==> config.mk <==
export PLATFORM = ihp-sg13g2
export DESIGN_NAME = spi_stream_arbiter
export DESIGN_NICKNAME = d
export VERILOG_FILES = /design/src/rtl/spi_arb_pkg.sv /design/src/rtl/spi_stream_arbiter_rr_picker.sv /design/src/rtl/spi_stream_arbiter.sv
export SDC_FILE = /design/constraint.sdc
export NUM_CORES = 1
export LEC_CHECK = 0
export ABC_AREA = 1
export BUFFER_PORTS_ARGS = -buffer_cell sg13g2_buf_4
export CORE_MARGIN = 22
export CORE_UTILIZATION = 45
export CTS_CLUSTER_DIAMETER = 120
export DETAILED_ROUTE_END_ITERATION = 7
export PLACE_DENSITY_LB_ADDON = 0.3
export REMOVE_ABC_BUFFERS = 1
export SYNTH_ARGS = -nofsm -noshare
export SYNTH_HDL_FRONTEND = slang
export SYNTH_SLANG_ARGS = --single-unit
==> constraint.sdc <==
create_clock -name clk_i -period 2.4 [get_ports clk_i]
set_input_delay 0.24 -clock clk_i [delete_from_list [all_inputs] [get_ports clk_i]]
set_output_delay 0.24 -clock clk_i [all_outputs]
set_load 0.05 [all_outputs]
==> src/rtl/spi_arb_pkg.sv <==
// ============================================================================
// Module   : spi_arb_pkg
// Purpose  : Shared types and constants for the SPI host-bound stream arbiter.
//            Holds the arbiter state encoding and the default source-ID
//            header base value.
// Ports    : none (package)
// Revision : 1.0 - initial release
// ============================================================================
`default_nettype none

package spi_arb_pkg;

  // Arbiter states: IDLE arbitrates, HEADER emits the source-ID byte,
  // PAYLOAD passes the grantee's bytes straight through.
  typedef enum logic [1:0] {
    ARB_IDLE    = 2'd0,
    ARB_HEADER  = 2'd1,
    ARB_PAYLOAD = 2'd2
  } arb_state_t;

  // Header byte base; the grantee index is OR-ed into its low bits.
  localparam logic [7:0] ARB_HDR_BASE_DEFAULT = 8'hF0;

endpackage : spi_arb_pkg

`default_nettype wire

==> src/rtl/spi_stream_arbiter_rr_picker.sv <==
// ============================================================================
// Module   : rr_picker
// Purpose  : Combinational round-robin winner selection. Searches the request
//            vector starting one position above the previous winner, wrapping
//            around, so the previous winner has the lowest priority.
// Ports    : req_i        N-bit request vector
//            last_i       index of the previous winner
//            grant_idx_o  index of the winning request (0 when none)
//            any_req_o    high when at least one request is asserted
// Revision : 1.0 - initial release
// ============================================================================
`default_nettype none

module rr_picker #(
  parameter  int N   = 4,
  localparam int IDW = (N > 1) ? $clog2(N) : 1
) (
  input  logic [N-1:0]   req_i,
  input  logic [IDW-1:0] last_i,
  output logic [IDW-1:0] grant_idx_o,
  output logic           any_req_o
);

  logic           found;
  logic [IDW-1:0] cand;

  // Offsets 1..N visit every index once; offset N wraps back to last_i,
  // so the previous winner is only chosen when nobody else is asking.
  always_comb begin
    grant_idx_o = '0;
    found       = 1'b0;
    cand        = '0;
    for (int i = 1; i <= N; i++) begin
      cand = IDW'((int'(last_i) + i) % N);
      if (!found && req_i[cand]) begin
        found       = 1'b1;
        grant_idx_o = cand;
      end
    end
  end

  assign any_req_o = |req_i;

endmodule : rr_picker

`default_nettype wire

==> src/rtl/spi_stream_arbiter.sv <==
// ============================================================================
// Module   : spi_stream_arbiter
// Purpose  : Packet-atomic round-robin arbiter sharing the SPI slave's
//            host-bound stream input among NUM_REQ requesters. Optionally
//            prefixes each packet with a source-ID header byte and truncates
//            packets at MAX_PKT payload bytes.
// Ports    : clk_i          system clock
//            reset_i        asynchronous active-high reset
//            req_data_i     packed requester payloads, slice i = [i*WIDTH +: WIDTH]
//            req_vld_i      per-requester valid
//            req_last_i     per-requester end-of-packet marker
//            req_rdy_o      per-requester ready
//            out_data_o     byte to SPI slave write_data
//            out_vld_o      to SPI slave write_vld
//            out_rdy_i      from SPI slave write_rdy
//            grant_id_o     current or most recent grantee
//            busy_o         high whenever not IDLE
//            overrun_err_o  one-cycle pulse after a packet is truncated
// Revision : 1.0 - initial release
// ============================================================================
`default_nettype none

module spi_stream_arbiter
  import spi_arb_pkg::*;
#(
  parameter  int               NUM_REQ   = 4,
  parameter  int               WIDTH     = 8,
  parameter  int               MAX_PKT   = 64,
  parameter  int               HEADER_EN = 1,
  parameter  logic [WIDTH-1:0] HDR_BASE  = WIDTH'(ARB_HDR_BASE_DEFAULT),
  localparam int               ID_BITS   = $clog2(NUM_REQ)
) (
  input  logic                       clk_i,
  input  logic                       reset_i,
  input  logic [NUM_REQ*WIDTH-1:0]   req_data_i,
  input  logic [NUM_REQ-1:0]         req_vld_i,
  input  logic [NUM_REQ-1:0]         req_last_i,
  output logic [NUM_REQ-1:0]         req_rdy_o,
  output logic [WIDTH-1:0]           out_data_o,
  output logic                       out_vld_o,
  input  logic                       out_rdy_i,
  output logic [ID_BITS-1:0]         grant_id_o,
  output logic                       busy_o,
  output logic                       overrun_err_o
);

  arb_state_t         state_q,      state_d;
  logic [ID_BITS-1:0] grant_id_q,   grant_id_d;
  logic [ID_BITS-1:0] last_grant_q, last_grant_d;
  logic [7:0]         byte_cnt_q,   byte_cnt_d;
  logic               overrun_q,    overrun_d;

  logic [ID_BITS-1:0] pick_idx;
  logic               pick_any;

  rr_picker #(
    .N (NUM_REQ)
  ) u_picker (
    .req_i       (req_vld_i),
    .last_i      (last_grant_q),
    .grant_idx_o (pick_idx),
    .any_req_o   (pick_any)
  );

  always_ff @(posedge clk_i or posedge reset_i) begin
    if (reset_i) begin
      state_q      <= ARB_IDLE;
      grant_id_q   <= '0;
      last_grant_q <= ID_BITS'(NUM_REQ - 1);
      byte_cnt_q   <= '0;
      overrun_q    <= 1'b0;
    end else begin
      state_q      <= state_d;
      grant_id_q   <= grant_id_d;
      last_grant_q <= last_grant_d;
      byte_cnt_q   <= byte_cnt_d;
      overrun_q    <= overrun_d;
    end
  end

  always_comb begin
    state_d      = state_q;
    grant_id_d   = grant_id_q;
    last_grant_d = last_grant_q;
    byte_cnt_d   = byte_cnt_q;
    overrun_d    = 1'b0;
    out_data_o   = '0;
    out_vld_o    = 1'b0;
    req_rdy_o    = '0;

    unique case (state_q)
      ARB_IDLE: begin
        if (pick_any) begin
          grant_id_d = pick_idx;
          state_d    = (HEADER_EN != 0) ? ARB_HEADER : ARB_PAYLOAD;
        end
      end

      ARB_HEADER: begin
        out_vld_o  = 1'b1;
        out_data_o = HDR_BASE | WIDTH'(grant_id_q);
        if (out_rdy_i) begin
          state_d = ARB_PAYLOAD;
        end
      end

      ARB_PAYLOAD: begin
        // Zero-latency pass-through: the grantee sees the sink's ready directly.
        out_data_o            = req_data_i[int'(grant_id_q)*WIDTH +: WIDTH];
        out_vld_o             = req_vld_i[grant_id_q];
        req_rdy_o[grant_id_q] = out_rdy_i;
        if (req_vld_i[grant_id_q] && out_rdy_i) begin
          if (req_last_i[grant_id_q]) begin
            state_d      = ARB_IDLE;
            last_grant_d = grant_id_q;
            byte_cnt_d   = '0;
          end else if ((byte_cnt_q + 8'd1) == 8'(MAX_PKT)) begin
            // Truncate: the rest of the packet waits for a later grant.
            state_d      = ARB_IDLE;
            last_grant_d = grant_id_q;
            byte_cnt_d   = '0;
            overrun_d    = 1'b1;
          end else begin
            byte_cnt_d   = byte_cnt_q + 8'd1;
          end
        end
      end

      default: begin
        state_d = ARB_IDLE;
      end
    endcase
  end

  assign grant_id_o    = grant_id_q;
  assign busy_o        = (state_q != ARB_IDLE);
  assign overrun_err_o = overrun_q;

endmodule : spi_stream_arbiter

`default_nettype wire

==> Word level (Yosys, flattened, before mapping) <==
Cells that the tools add are included.
{ "word_totals": {"regBits": 15, "input_bits": 43, "word_cells": 79, "output_inout_bits": 17} }
{ "op_classes": {"shift": 1, "n_eq_ne": 7, "muxes": 38, "n_reduce_logical": 16, "n_lt_le_gt_ge": 6, "n_bitwise": 1, "n_addsub": 5} }
{ "op_table": {"columns": ["operator", "n"], "rows": [
  ["$shiftx 32x6->8", 1],
  ["$mux 2", 11],
  ["$mux 8", 2],
  ["$pmux 8 s2", 1],
  ["$lt 2x3->1 const B", 5],
  ["$mux 1", 14],
  ["$bmux 1 s2", 6],
  ["$add 8x1->8 const B", 1],
  ["$eq 8x7->1 const B", 1],
  ["$ne 2x2->1 const B", 3],
  ["$pmux 2 s3", 1],
  ["$logic_and 1x1->1", 5],
  ["$add 2x1->2 const B", 2],
  ["$add 2x2->2 const B", 2],
  ["$and 4x4->4", 1],
  ["$mux 4", 1],
  ["$reduce_and 2->1", 2],
  ["$reduce_and 4->1", 1],
  ["$reduce_bool 2->1", 2],
  ["$reduce_or 4->1", 1],
  ["$logic_not 1->1", 3],
  ["$ne 3x3->1 const B", 1],
  ["$reduce_and 3->1", 1],
  ["$demux 1 s2", 1],
  ["other kinds (5)", 5]
]} }

==> Longest topological paths before layout <==
Gate-level depths: netlist of the first run.
{ "logic_depth": {"word_depth": 13, "depth_mapped": 12} }

==> Modules after synthesis <==
Synthesis of the first run repeated with hierarchy kept, for this count alone.
{ "hier_totals": {"hier_cells": 215, "area_unflattened_um2": 2530.4} }
{ "by_module_without_submodules": {"columns": ["mod", "area_per_inst_um2", "cells_each", "n_inst"], "rows": [
  ["spi_stream_arbiter", 2051.5, 165, 1],
  ["rr_picker", 479.0, 50, 1]
]} }

==> Worst setup path after synthesis of the first run <==
OpenSTA, ideal clock, no wires.
{ "synth_timing": {"path_type": "reg2out", "from": "register grant_id_q[1], in the netlist grant_id_o[1]", "to": "output out_data_o[4]", "stages_incl_launch_ff": 7, "setup_slack_ns": 0.988, "t_arrival_ns": 1.172, "cell_sequence": "dfrbpq_1 nand2_1 inv_1 a21oi_1 nand2_1 a21oi_1 nor2_1"} }
{ "synth_via": {"elab_chain_cells": 2} }
{ "synth_rtl": {"columns": ["item", "line_no", "source"], "rows": [
  ["from (decl)", "spi_stream_arbiter.sv:48", "logic [ID_BITS-1:0] grant_id_q, grant_id_d;"],
  ["from (signal assigned)", "spi_stream_arbiter.sv:74", "grant_id_q <= grant_id_d;"],
  ["$shiftx 32x6->8", "spi_stream_arbiter.sv:109", "out_data_o = req_data_i[int'(grant_id_q)*WIDTH +: WIDTH];"],
  ["$pmux 8 s2", "spi_stream_arbiter.sv:91", "unique case (state_q)"],
  ["to (decl)", "spi_stream_arbiter.sv:39", "output logic [WIDTH-1:0] out_data_o,"]
]} }
No other way between the ends.

==> Worst setup path after layout of the first run <==
{ "layout_timing": {"from": "register grant_id_q[1], in the netlist grant_id_o[1]", "to": "output out_vld_o"} }
{ "layout_via": {"elab_chain_cells": 3} }
{ "layout_rtl": {"columns": ["item", "line_no", "source"], "rows": [
  ["$bmux 1 s2", "spi_stream_arbiter.sv:110", "out_vld_o = req_vld_i[grant_id_q];"],
  ["$mux 1 (not written as such)", "spi_stream_arbiter.sv:110", null],
  ["$pmux 1 s2", "spi_stream_arbiter.sv:91", null],
  ["to (decl)", "spi_stream_arbiter.sv:40", "output logic out_vld_o,"]
]} }
No other way between the ends. The select of a mux whose other input is x is not followed.

==> results.rst, run 1 <==
.. list-table::
   :header-rows: 1

   * - Metric
     - Value
   * - Run status
     - completed
   * - Vias after detailed routing
     - 1,381
   * - GRT Total Usage
     - 0.0643
   * - Most frequently used flop master after synthesis
     - dfrbpq_1
   * - Avg Synthesized Cell Area
     - 11.8 um2
   * - HPWL after detailed placement
     - 5000 um
   * - Total power per unit cell area
     - 480 mW/mm2
   * - Latest clock arrival within the worst-skew pair
     - ~180 ps
   * - Crit share post-route
     - 0.649
   * - Hold violation total from the final report
     - 0
   * - Switching Share
     - 0.449
   * - Ys Warns
     - 1
   * - Worst Hold Path Cells
     - 2
   * - # hold bufs at CTS
     - 0
   * - Initial Utilization
     - 0.471
   * - Net Switching
     - 0.688 mW
   * - Die Wd
     - 115 um
   * - Antenna violations before repair
     - 0
   * - Setup crit start
     - grant_id_o[1]
   * - Clk pwr share
     - 0.090
   * - Signed area change from the synthesized netlist to the final layout
     - 41.1%
   * - Placer's final routability congestion estimate
     - 0.524
   * - Endpoint with the worst hold slack
     - state_q[0]
   * - Logic gate share of total power
     - 0.594
   * - Remaining global-route overflow
     - 0
   * - Final Critical Period
     - 1560 ps
   * - Synth top area share
     - 0.325
   * - Site Rows
     - 18
   * - Final Max Slew Viols
     - 0
   * - Cells after Synth
     - 192
   * - Worst ir drop on vdd
     - 7260 uV
   * - DR WL/cell
     - 22.2 um
   * - Clock tree from TritonCTS
     - built
   * - Most numerous cell types in the synthesized netlist
     - nand2_1, nor2_1, inv_1
   * - Reg-to-Reg Start
     - grant_id_o[1]
   * - Synthesized flop and latch total
     - 15
   * - Total inserted antenna cells
     - 0
   * - Hold path startpoint
     - out_rdy_i
   * - Type of element capturing the critical path
     - output port
   * - Number of I/O pins
     - 60
   * - Area of the die
     - 0.0132 mm2
   * - Multi-input combinational cell area
     - roughly 0.0013 mm2
   * - Share of the yosys chip area belonging to registers
     - 0.325
   * - Flip-flop and latch area
     - 735 um2
   * - Number of DRC markers after the initial detailed-route iteration
     - 67
   * - Arrival time at the worst endpoint
     - 1320 ps
   * - End of the worst register-to-register path
     - byte_cnt_q[7]
   * - Max-capacitance violation count
     - 0
   * - Sum Neg Setup Slack
     - 0 ps
   * - Clock Tree Buf Depth
     - 2
   * - Number of buffers added by the clock tree synthesis step
     - 5
   * - Root Driver
     - buf_4
   * - Via count of the first global-routing pass
     - 1,461
   * - Min Hold Slack
     - 230 ps
   * - Cell area after synthesis
     - between 0.002 and 0.0025 mm2
   * - Worst setup path category
     - flop to output port
   * - Global-route wire length before repair
     - 9350 um
   * - Fmax
     - 0.642 GHz
   * - Antenna Nets Post-Route
     - 0
   * - Share of final-layout standard cells stronger than drive strength 1
     - 0.297
   * - N_taps
     - 0
   * - Number of nets in the final layout
     - 303
   * - Sequential Power Share
     - 0.316
   * - Setup Viol. Count Final
     - 0
   * - DRT Wirelength
     - 5750 um
   * - Max-fanout violation count
     - 0
   * - Vias/cell
     - 5.33
   * - Critical path startpoint category
     - flop
   * - Post-route DRC
     - 0
   * - Number of inserted filler cells in the final layout
     - 282
   * - RSZ-0062 raised after global routing
     - false
   * - Cell with the most instances after synthesis
     - nand2_1
   * - Internal portion of total power
     - 0.842 mW
   * - Normalized max-slew margin
     - 0.900
   * - Library cell with the largest summed area after synthesis
     - dfrbpq_1
   * - Share of the core filled with cells
     - 0.664
   * - Crit Path Max Fanout
     - 7
   * - H-tree depth reported by CTS
     - 2
   * - Number of gates given a new drive strength after cts
     - 0
   * - FF-to-FF setup slack
     - 980 ps
   * - Port Buf Inserts
     - 59
   * - Pre-Repair DR Iteration Count
     - 4
   * - R2R cell count
     - 9
   * - Leakage power total
     - 118 nW
   * - Number of unique standard cell types used by synthesis
     - 24
   * - Worst-margin pin slew
     - 252 ps
   * - Height of the chip
     - 115 um
   * - Clock skew
     - 4.10 ps
   * - Largest net degree at the start of global routing
     - 9
   * - Post-CTS Repair Setup Buffers
     - 0
   * - Num Clock Sinks
     - 15
   * - HP Class
     - input port to flop
   * - Leading cell types by total area after synthesis
     - dfrbpq_1, nand2_1, nor2_1
   * - CTS clock-pin slew for the worst setup and hold paths
     - 40 ps
   * - Data required time at the worst endpoint
     - 2160 ps
   * - Total core area
     - just under 0.005 mm2
cells in the final DEF, fill, tap and decap left out:
cell / instances
a21o_1: 2
a21oi_1: 7
a221oi_1: 3
a22oi_1: 12
and2_1: 2
buf_1: 5
buf_4: 64
dfrbpq_1: 15
inv_1: 25
inv_2: 1
inv_4: 1
nand2_1: 46
nand2_2: 5
nand2b_1: 4
nand3_1: 3
nand4_1: 3
nor2_1: 25
nor2_2: 4
nor2b_1: 5
nor3_1: 3
nor3_2: 2
o21ai_1: 15
xnor2_1: 5
xor2_1: 2
state kept, by name, summed over array words and instances (netlist names):
register and flops:
state_q 2, grant_id_o 2, overrun_err_o 1, last_grant_q 2, byte_cnt_q 8
routing by layer:
metal | vias to the layer above | wire (um) | GRT usage
Metal1 | 772 | - | -
Metal2 | 593 | 3130 | 0.170
Metal3 | 16 | 2500 | 0.0969
Metal4 | 0 | 115 | 0
Metal5 | - | 0 | 0
cell families after synthesis:
group,count (synthesis),synth area share
AND/OR/NAND/NOR,102,0.369
AO/OA/AOI/OAI,39,0.177
buffers and inverters,29,0.0844
flip-flops,15,0.325
XOR/XNOR,7,0.0450
worst max-delay path: stages (launching register included):
cell and delay, ps:
dfrbpq_1 250, nor2_1 240, buf_1 200, nand2_1 90, nand2_2 50, nor2_2 50
o21ai_1 100, buf_4 150
worst max path at each step:
stage,to,cells past startpoint
4_1_cts,out_vld_o,7
6_report,out_vld_o,7
3_5_place_dp,byte_cnt_q[7],9
5_1_grt,out_vld_o,7
3_3_place_gp,byte_cnt_q[7],9
2_1_floorplan,out_vld_o,6
area by class of cell:
cell class | instances | area share
sequential | 15 | 0.231
inverter | 26 | 0.0467
clock buffer | 5 | 0.0228
timing repair buffer | 64 | 0.280
multi-input combinational | 148 | 0.418
clock inverter | 1 | 0.00171
metrics by stage:
stage	worst slack (ps)	power, mW	instance area [um2]	cells
3_3_place_gp	988	1.38	3110	253
4_1_cts	820	1.53	3190	259
2_1_floorplan	849	1.08	2220	189
6_report	841	1.53	3190	259
3_5_place_dp	988	1.39	3110	253
5_1_grt	722	1.63	3190	259
power by group through the flow:
stage	clock (mW)	combinational, mW	sequential, mW
6_report	0.137	0.909	0.484
5_1_grt	0.148	0.996	0.490
4_1_cts	0.138	0.908	0.484
3_5_place_dp	0	0.903	0.488
3_3_place_gp	0	0.896	0.485
2_1_floorplan	0	0.576	0.508
(Power assumes the default switching activity.)
==> inputs of run 2 (changes only) <==
--- a/config.mk
+++ b/config.mk
@@ -5,10 +5,10 @@
 export SDC_FILE = /design/constraint.sdc
 export NUM_CORES = 1
 export LEC_CHECK = 0
-export ABC_AREA = 1
+export ABC_AREA = 0
 export BUFFER_PORTS_ARGS = -buffer_cell sg13g2_buf_4
 export CORE_MARGIN = 22
-export CORE_UTILIZATION = 45
+export CORE_UTILIZATION = 44
 export CTS_CLUSTER_DIAMETER = 120
 export DETAILED_ROUTE_END_ITERATION = 7
 export PLACE_DENSITY_LB_ADDON = 0.3
==> constraint.sdc (replaced) <==
create_clock -name clk_i -period 1.3 [get_ports clk_i]
set_input_delay 0.13 -clock clk_i [delete_from_list [all_inputs] [get_ports clk_i]]
set_output_delay 0.13 -clock clk_i [all_outputs]
set_load 0.05 [all_outputs]
==> run 2 against run 1 <==
Compared with the run above: first-iteration DRC count is 1.5% lower; cell area is 6.1% lower; critical path depth is 3 lower; register-to-register slack worse by 850 ps; synthesized cell count is 38% lower; sequential power is 89% higher; cell count is 27% lower; global-route usage is 0.20 points lower; area after synthesis is 7.7% lower; non-clock buffer count is 6 higher; worst hold slack worse by 61 ps; critical endpoint is now out_data_o[4]; largest power group unchanged.
==> results.rst, run 2 <==
.. list-table::
   :header-rows: 1

   * - Metric
     - Value
   * - Pwr Total
     - approximately 2.8 mW
   * - H-tree depth reported by CTS
     - 2
   * - Post-CTS Repair Setup Buffers
     - 0
   * - Number of buffers added by the clock tree synthesis step
     - 5
   * - Fmax
     - 0.812 GHz
   * - Total inserted antenna cells
     - 0
   * - Instance area at placement
     - about 0.0029 mm2
   * - Net Switching
     - ~1.1 mW
   * - Vias/cell
     - between 6 and 7
   * - Arrival time at the worst endpoint
     - 1100 ps
   * - RSZ-0062 raised after global routing
     - false
   * - Antenna violations before repair
     - 0
   * - Number of I/O pins
     - 60
   * - Most common cell after layout, fill and taps aside
     - buf_4
   * - Clock skew
     - between 8 and 9 ps
   * - Logic gate share of total power
     - 0.602
   * - Max-capacitance violation count
     - 0
   * - Final Critical Period
     - 1230 ps
   * - Post-route DRC
     - 0
   * - Hold violation total from the final report
     - 0
   * - Cell with the most instances after synthesis
     - o21ai_1
   * - Most numerous cell types in the synthesized netlist
     - o21ai_1, dfrbpq_1, inv_1, mux4_1, nor2_1
   * - Total core area
     - between 0.004 and 0.005 mm2
   * - Commonest cells after routing, fill and taps aside
     - buf_4, o21ai_1, dfrbpq_1, inv_1, mux4_1
   * - Placer's final routability congestion estimate
     - ~0.55
   * - Initial Utilization
     - 0.446
   * - Ys Warns
     - 1
   * - Sum Neg Setup Slack
     - 0 ps
   * - GRT Total Usage
     - 0.0623
   * - Flip-flop count of the largest register, all copies and words added
     - 8
   * - Sequential Power Share
     - 0.331
   * - CTS clock-pin slew for the worst setup and hold paths
     - 60 ps
   * - Antenna Nets Post-Route
     - 0
   * - Final Max Slew Viols
     - 0
   * - Vias after detailed routing
     - 1,200
   * - Global-route wire length before repair
     - 8470 um
   * - Share of final-layout standard cells stronger than drive strength 1
     - 0.376
   * - Share of the yosys chip area belonging to registers
     - 0.352
   * - Max-fanout violation count
     - 0
   * - Number of nets in the final layout
     - 233
   * - HPWL after detailed placement
     - roughly 4800 um
   * - Design area
     - ~0.003 mm2
   * - Root Driver
     - buf_2
   * - DR WL/cell
     - 30.0 um
   * - Height of the chip
     - ~110 um
   * - Clock tree from TritonCTS
     - built
   * - Min Hold Slack
     - 169 ps
   * - Signed area change from the synthesized netlist to the final layout
     - 43.6%
   * - Reg with most FFs
     - byte_cnt_q
   * - N_taps
     - 0
   * - Remaining global-route overflow
     - 0
   * - HP Class
     - input port to flop
   * - Critical path startpoint category
     - flop
   * - Worst ir drop on vdd
     - 7550 uV
   * - DRT Wirelength
     - 5670 um
   * - Crit Path Max Fanout
     - 5
   * - Synthesized flop and latch total
     - 15
   * - Port Buf Inserts
     - 59
   * - Number of unique standard cell types used by synthesis
     - 27
   * - Number of DRC markers after the initial detailed-route iteration
     - 66
   * - Die Wd
     - 113 um
   * - Internal portion of total power
     - 1.69 mW
   * - Run status
     - completed
   * - Crit share post-route
     - 0.948
   * - Cells after Synth
     - 120
   * - Area of the die
     - 0.0127 mm2
   * - Num Clock Sinks
     - 15
   * - Avg Synthesized Cell Area
     - 17.4 um2
   * - Type of element capturing the critical path
     - output port
   * - Normalized max-slew margin
     - 0.884
   * - Latest clock arrival within the worst-skew pair
     - 180 ps
   * - Pre-Repair DR Iteration Count
     - 4
   * - Switching Share
     - 0.389
   * - Largest net degree at the start of global routing
     - 9
   * - Library cell with the largest summed area after synthesis
     - dfrbpq_1
   * - Clk pwr share
     - 0.067
   * - Worst setup path category
     - flop to output port
   * - Total power per unit cell area
     - 924 mW/mm2
   * - Clock Tree Buf Depth
     - 2
   * - Via count of the first global-routing pass
     - 1,205
   * - Most frequently used flop master after synthesis
     - dfrbpq_1
   * - Worst-margin pin slew
     - 291 ps
   * - Leading cell types by total area after synthesis
     - dfrbpq_1, mux4_1, o21ai_1
   * - Site Rows
     - 18
   * - Data required time at the worst endpoint
     - 1170 ps
   * - Share of the core filled with cells
     - 0.641
   * - Leakage power total
     - around 130 nW
   * - Synth top area share
     - 0.352
   * - Setup Viol. Count Final
     - 0
   * - Cell area after synthesis
     - 0.00208 mm2
## run 2: cell count changes after synthesis, moves of 6 or more
cell     previous run  this run
a21o_1              2         8
nand2_1            46         2
a22oi_1            12         2
mux4_1              0        10
nor2_1             25         9
inv_1              24        10
## run 2: what timing repair did
item,4_1_cts,5_1_grt
endpoints found under the setup margin,1,10
resized for setup,1,4
pin swaps,0,0
hold buffers,0,0
## run 2: per-layer routing
metal	track usage	wire [um]	vias to the layer above
Metal1	-	-	609
Metal2	0.176	3330	558
Metal3	0.0856	2200	33
Metal4	0.000388	148	0
Metal5	0	0	-
## run 2: kinds of logic after synthesis
group	synth area share
AO/OA/AOI/OAI	0.180
buffers and inverters	0.0740
flip-flops	0.352
multiplexers	0.218
AND/OR/NAND/NOR	0.176
## run 2: worst paths after layout
check	from	to	slack [ps]	depth (start not counted)
setup / recovery	grant_id_o[0]	out_data_o[4]	70	4
setup reg to reg	grant_id_o[0]	byte_cnt_q[7]	130	5
max in group asynchronous	reset_i	byte_cnt_q[3]	770	3
hold / removal	out_rdy_i	state_q[1]	170	3
min in group asynchronous	reset_i	grant_id_o[0]	310	2
hold reg to reg	byte_cnt_q[1]	byte_cnt_q[1]	330	2
## run 2: critical path: stages (launching register included)
cell and delay [ps]:
dfrbpq_1 270, buf_2 180, mux4_1 250, a21o_1 120
buf_4 100
## run 2: cell type report
class,instances,area (um2)
Clock buffer,5,45.4
Multi-Input combinational cell,88,1200
Fill cell,228,1680
Timing Repair Buffer,70,956
Clock inverter,1,5.44
Sequential cell,15,737
Inverter,10,54.4
## run 2: through the flow
step / setup WS (ps) / std cells
final: 67.8 / 189
after CTS: 9.41 / 189
after global routing: 6.95 / 189
after floorplan: -274 / 113
after detailed placement: 174 / 183
after global placement: 225 / 183
## run 2: power groups by stage
stage	combinational [mW]	clock, mW	sequential [mW]
2_1_floorplan	1.03	0	1.01
3_3_place_gp	1.63	0	0.910
4_1_cts	1.66	0.187	0.913
5_1_grt	1.74	0.201	0.938
3_5_place_dp	1.65	0	0.921
6_report	1.66	0.185	0.916
==> inputs of run 3 (changes only) <==
--- a/config.mk
+++ b/config.mk
@@ -7,8 +7,10 @@
 export LEC_CHECK = 0
 export ABC_AREA = 0
 export BUFFER_PORTS_ARGS = -buffer_cell sg13g2_buf_4
+export CELL_PAD_IN_SITES_DETAIL_PLACEMENT = 1
+export CELL_PAD_IN_SITES_GLOBAL_PLACEMENT = 1
 export CORE_MARGIN = 22
-export CORE_UTILIZATION = 44
+export CORE_UTILIZATION = 33
 export CTS_CLUSTER_DIAMETER = 120
 export DETAILED_ROUTE_END_ITERATION = 7
 export PLACE_DENSITY_LB_ADDON = 0.3
==> run 3 against run 2 <==
Compared with the run above: total power increased by 4.1%; setup slack better by 9.5 ps; critical path type unchanged; clock-buffer cell count stayed put; largest cell class unchanged; clock power is 36% higher; cell count grew 1.6%; clock skew is 6.1 ps lower; combinational power grew 3%; sequential power decreased by 0.4%; largest power group unchanged.
==> results.rst, run 3 (synthesis gave the netlist of run 2 again) <==
.. list-table::
   :header-rows: 1

   * - Metric
     - Value
   * - Via count of the first global-routing pass
     - between 1,000 and 1,500
   * - Worst-margin pin slew
     - 340 ps
   * - Signed area change from the synthesized netlist to the final layout
     - 46.0%
   * - Largest net degree at the start of global routing
     - 9
   * - Placer's final routability congestion estimate
     - 0.576
   * - Run status
     - completed
   * - GRT Total Usage
     - 0.0537
   * - Root Driver
     - buf_4
   * - Final Critical Period
     - approximately 1200 ps
   * - Die Wd
     - around 120 um
   * - Num Clock Sinks
     - 15
   * - Pre-Repair DR Iteration Count
     - 4
   * - Setup crit start
     - grant_id_o[0]
   * - Final Max Slew Viols
     - 0
   * - Total power per unit cell area
     - 946 mW/mm2
   * - Crit Path Max Fanout
     - 7
   * - HPWL after detailed placement
     - 5040 um
   * - CTS clock-pin slew for the worst setup and hold paths
     - 40 ps
   * - Clock Tree Buf Depth
     - 2
   * - Setup slack after placement
     - about 90 ps
   * - Highest-delay cell along the critical path
     - dfrbpq_2
   * - Remaining global-route overflow
     - 0
   * - Number of nets in the final layout
     - 236
   * - Final setup margin
     - 77.3 ps
   * - Worst setup path category
     - flop to output port
   * - Top layer in use
     - Metal4
   * - Min Hold Slack
     - 185 ps
   * - N_taps
     - 0
   * - Fmax
     - 0.818 GHz
   * - Total core area
     - 0.00599 mm2
   * - Largest stage delay, worst path
     - 240 ps
   * - Setup Viol. Count Final
     - 0
   * - Cell-by-cell listing of the critical path
     - buf_4 -> buf_2 -> mux4_1 -> a21o_1 -> buf_4
   * - DRT Wirelength
     - 5950 um
   * - Metal4 wire len
     - between 60 and 70 um
   * - Number of DRC markers after the initial detailed-route iteration
     - 57
   * - Latest clock arrival within the worst-skew pair
     - 180 ps
   * - End point of the critical path
     - out_data_o[7]
   * - Normalized max-slew margin
     - 0.864
   * - End of the worst register-to-register path
     - byte_cnt_q[6]
   * - Antenna violations before repair
     - 0
   * - Antenna Nets Post-Route
     - 0
   * - Share of the core filled with cells
     - 0.508
   * - Port Buf Inserts
     - 59
   * - Vias after detailed routing
     - 1,145
   * - Max-fanout violation count
     - 0
   * - Leakage power total
     - between 150 and 200 nW
   * - Post-route DRC
     - 0
   * - Pwr Total
     - 2.88 mW
   * - Data required time at the worst endpoint
     - 1170 ps
   * - Initial Utilization
     - 0.348
   * - Number of I/O pins
     - 60
   * - FF-to-FF setup slack
     - roughly 140 ps
   * - Number of buffers added by the clock tree synthesis step
     - 5
   * - Commonest cells after routing, fill and taps aside
     - buf_4, o21ai_1, dfrbpq_1, inv_1, mux4_1
   * - Clock skew
     - ~2.8 ps
   * - Worst Hold Path Cells
     - 3
   * - Crit share post-route
     - 0.941
   * - Vias/cell
     - between 5 and 6
   * - Site Rows
     - 20
   * - Most common cell after layout, fill and taps aside
     - buf_4
   * - DR WL/cell
     - 31.0 um
   * - HP Class
     - input port to flop
   * - RSZ-0062 raised after global routing
     - false
   * - Area of the die
     - 0.0152 mm2
   * - Flip-flop count of the largest register, all copies and words added
     - 8
   * - Total inserted antenna cells
     - 0
   * - Cell type with the highest occurrence count on the critical path
     - buf_4
   * - R2R cell count
     - 4
   * - Critical path startpoint category
     - flop
   * - Height of the chip
     - 123 um
   * - Reg-to-Reg Start
     - grant_id_o[0]
   * - Arrival time at the worst endpoint
     - 1090 ps
   * - Hold violation total from the final report
     - 0
   * - Max-capacitance violation count
     - 0
   * - Worst ir drop on vdd
     - 5940 uV
   * - H-tree depth reported by CTS
     - 2
   * - Share of final-layout standard cells stronger than drive strength 1
     - 0.375
   * - Reg with most FFs
     - byte_cnt_q
   * - Sum of Metal3 wire segment lengths after detailed routing
     - 2150 um
   * - Global-route wire length before repair
     - 8910 um
   * - DRT Metal2 WL
     - about 3700 um
   * - Clock tree from TritonCTS
     - built
   * - Type of element capturing the critical path
     - output port
[run 3: cell count changes in the layout (fill, tap and decap cells not counted)]
cell   delta
buf_2     -4
buf_4     +5
buf_1     +2
[run 3: worst max-delay path: cells and delay by family, from the launching register on]
kind | cells | cell delay [ps]
DFF | 1 | 240
buffers and inverters | 3 | 390
AOI/OAI and AO/OA | 1 | 130
muxes | 1 | 150
[run 3: worst min-delay path by stage]
stage	startpoint	to	slack (ps)
6_report	out_rdy_i	state_q[0]	180
3_3_place_gp	byte_cnt_q[5]	byte_cnt_q[5]	300
5_1_grt	out_rdy_i	state_q[1]	190
4_1_cts	out_rdy_i	state_q[0]	180
3_5_place_dp	byte_cnt_q[5]	byte_cnt_q[5]	300
2_1_floorplan	out_rdy_i	state_q[0]	250
[run 3: where the power goes]
| part | total, mW | switching [mW] | internal, mW |
|---|---|---|---|
| Combinational | 1.71 | 0.889 | 0.826 |
| Sequential | 0.912 | 0.107 | 0.805 |
| Clock | 0.252 | 0.109 | 0.143 |
| Total | 2.88 | 1.11 | 1.77 |
[run 3: cell type report]
type | count | area (um2)
Clock buffer | 5 | 72.6
Clock inverter | 1 | 5.44
Fill cell | 408 | 2940
Inverter | 10 | 54.4
Multi-Input combinational cell | 88 | 1200
Sequential cell | 15 | 737
Timing Repair Buffer | 73 | 980
[run 3: metal layers]
metal	GRT usage	vias up
Metal1	-	617
Metal2	0.157	522
Metal3	0.0696	6
Metal4	0	0
Metal5	0	-
[run 3: through the flow]
step	std cells	instance area, um2	TNS (ps)
6_report	192	3040	0
5_1_grt	192	3040	0
4_1_cts	190	3020	0
3_5_place_dp	184	2940	0
3_3_place_gp	184	2940	0
2_1_floorplan	113	1980	-2930
[run 3: what timing repair did]
item / in CTS / in global routing
setup buffers: 0 / 2
setup endpoints to repair: 4 / 6
pin swaps: 0 / 0
gates resized for setup: 2 / 3
hold buffers: 0 / 0
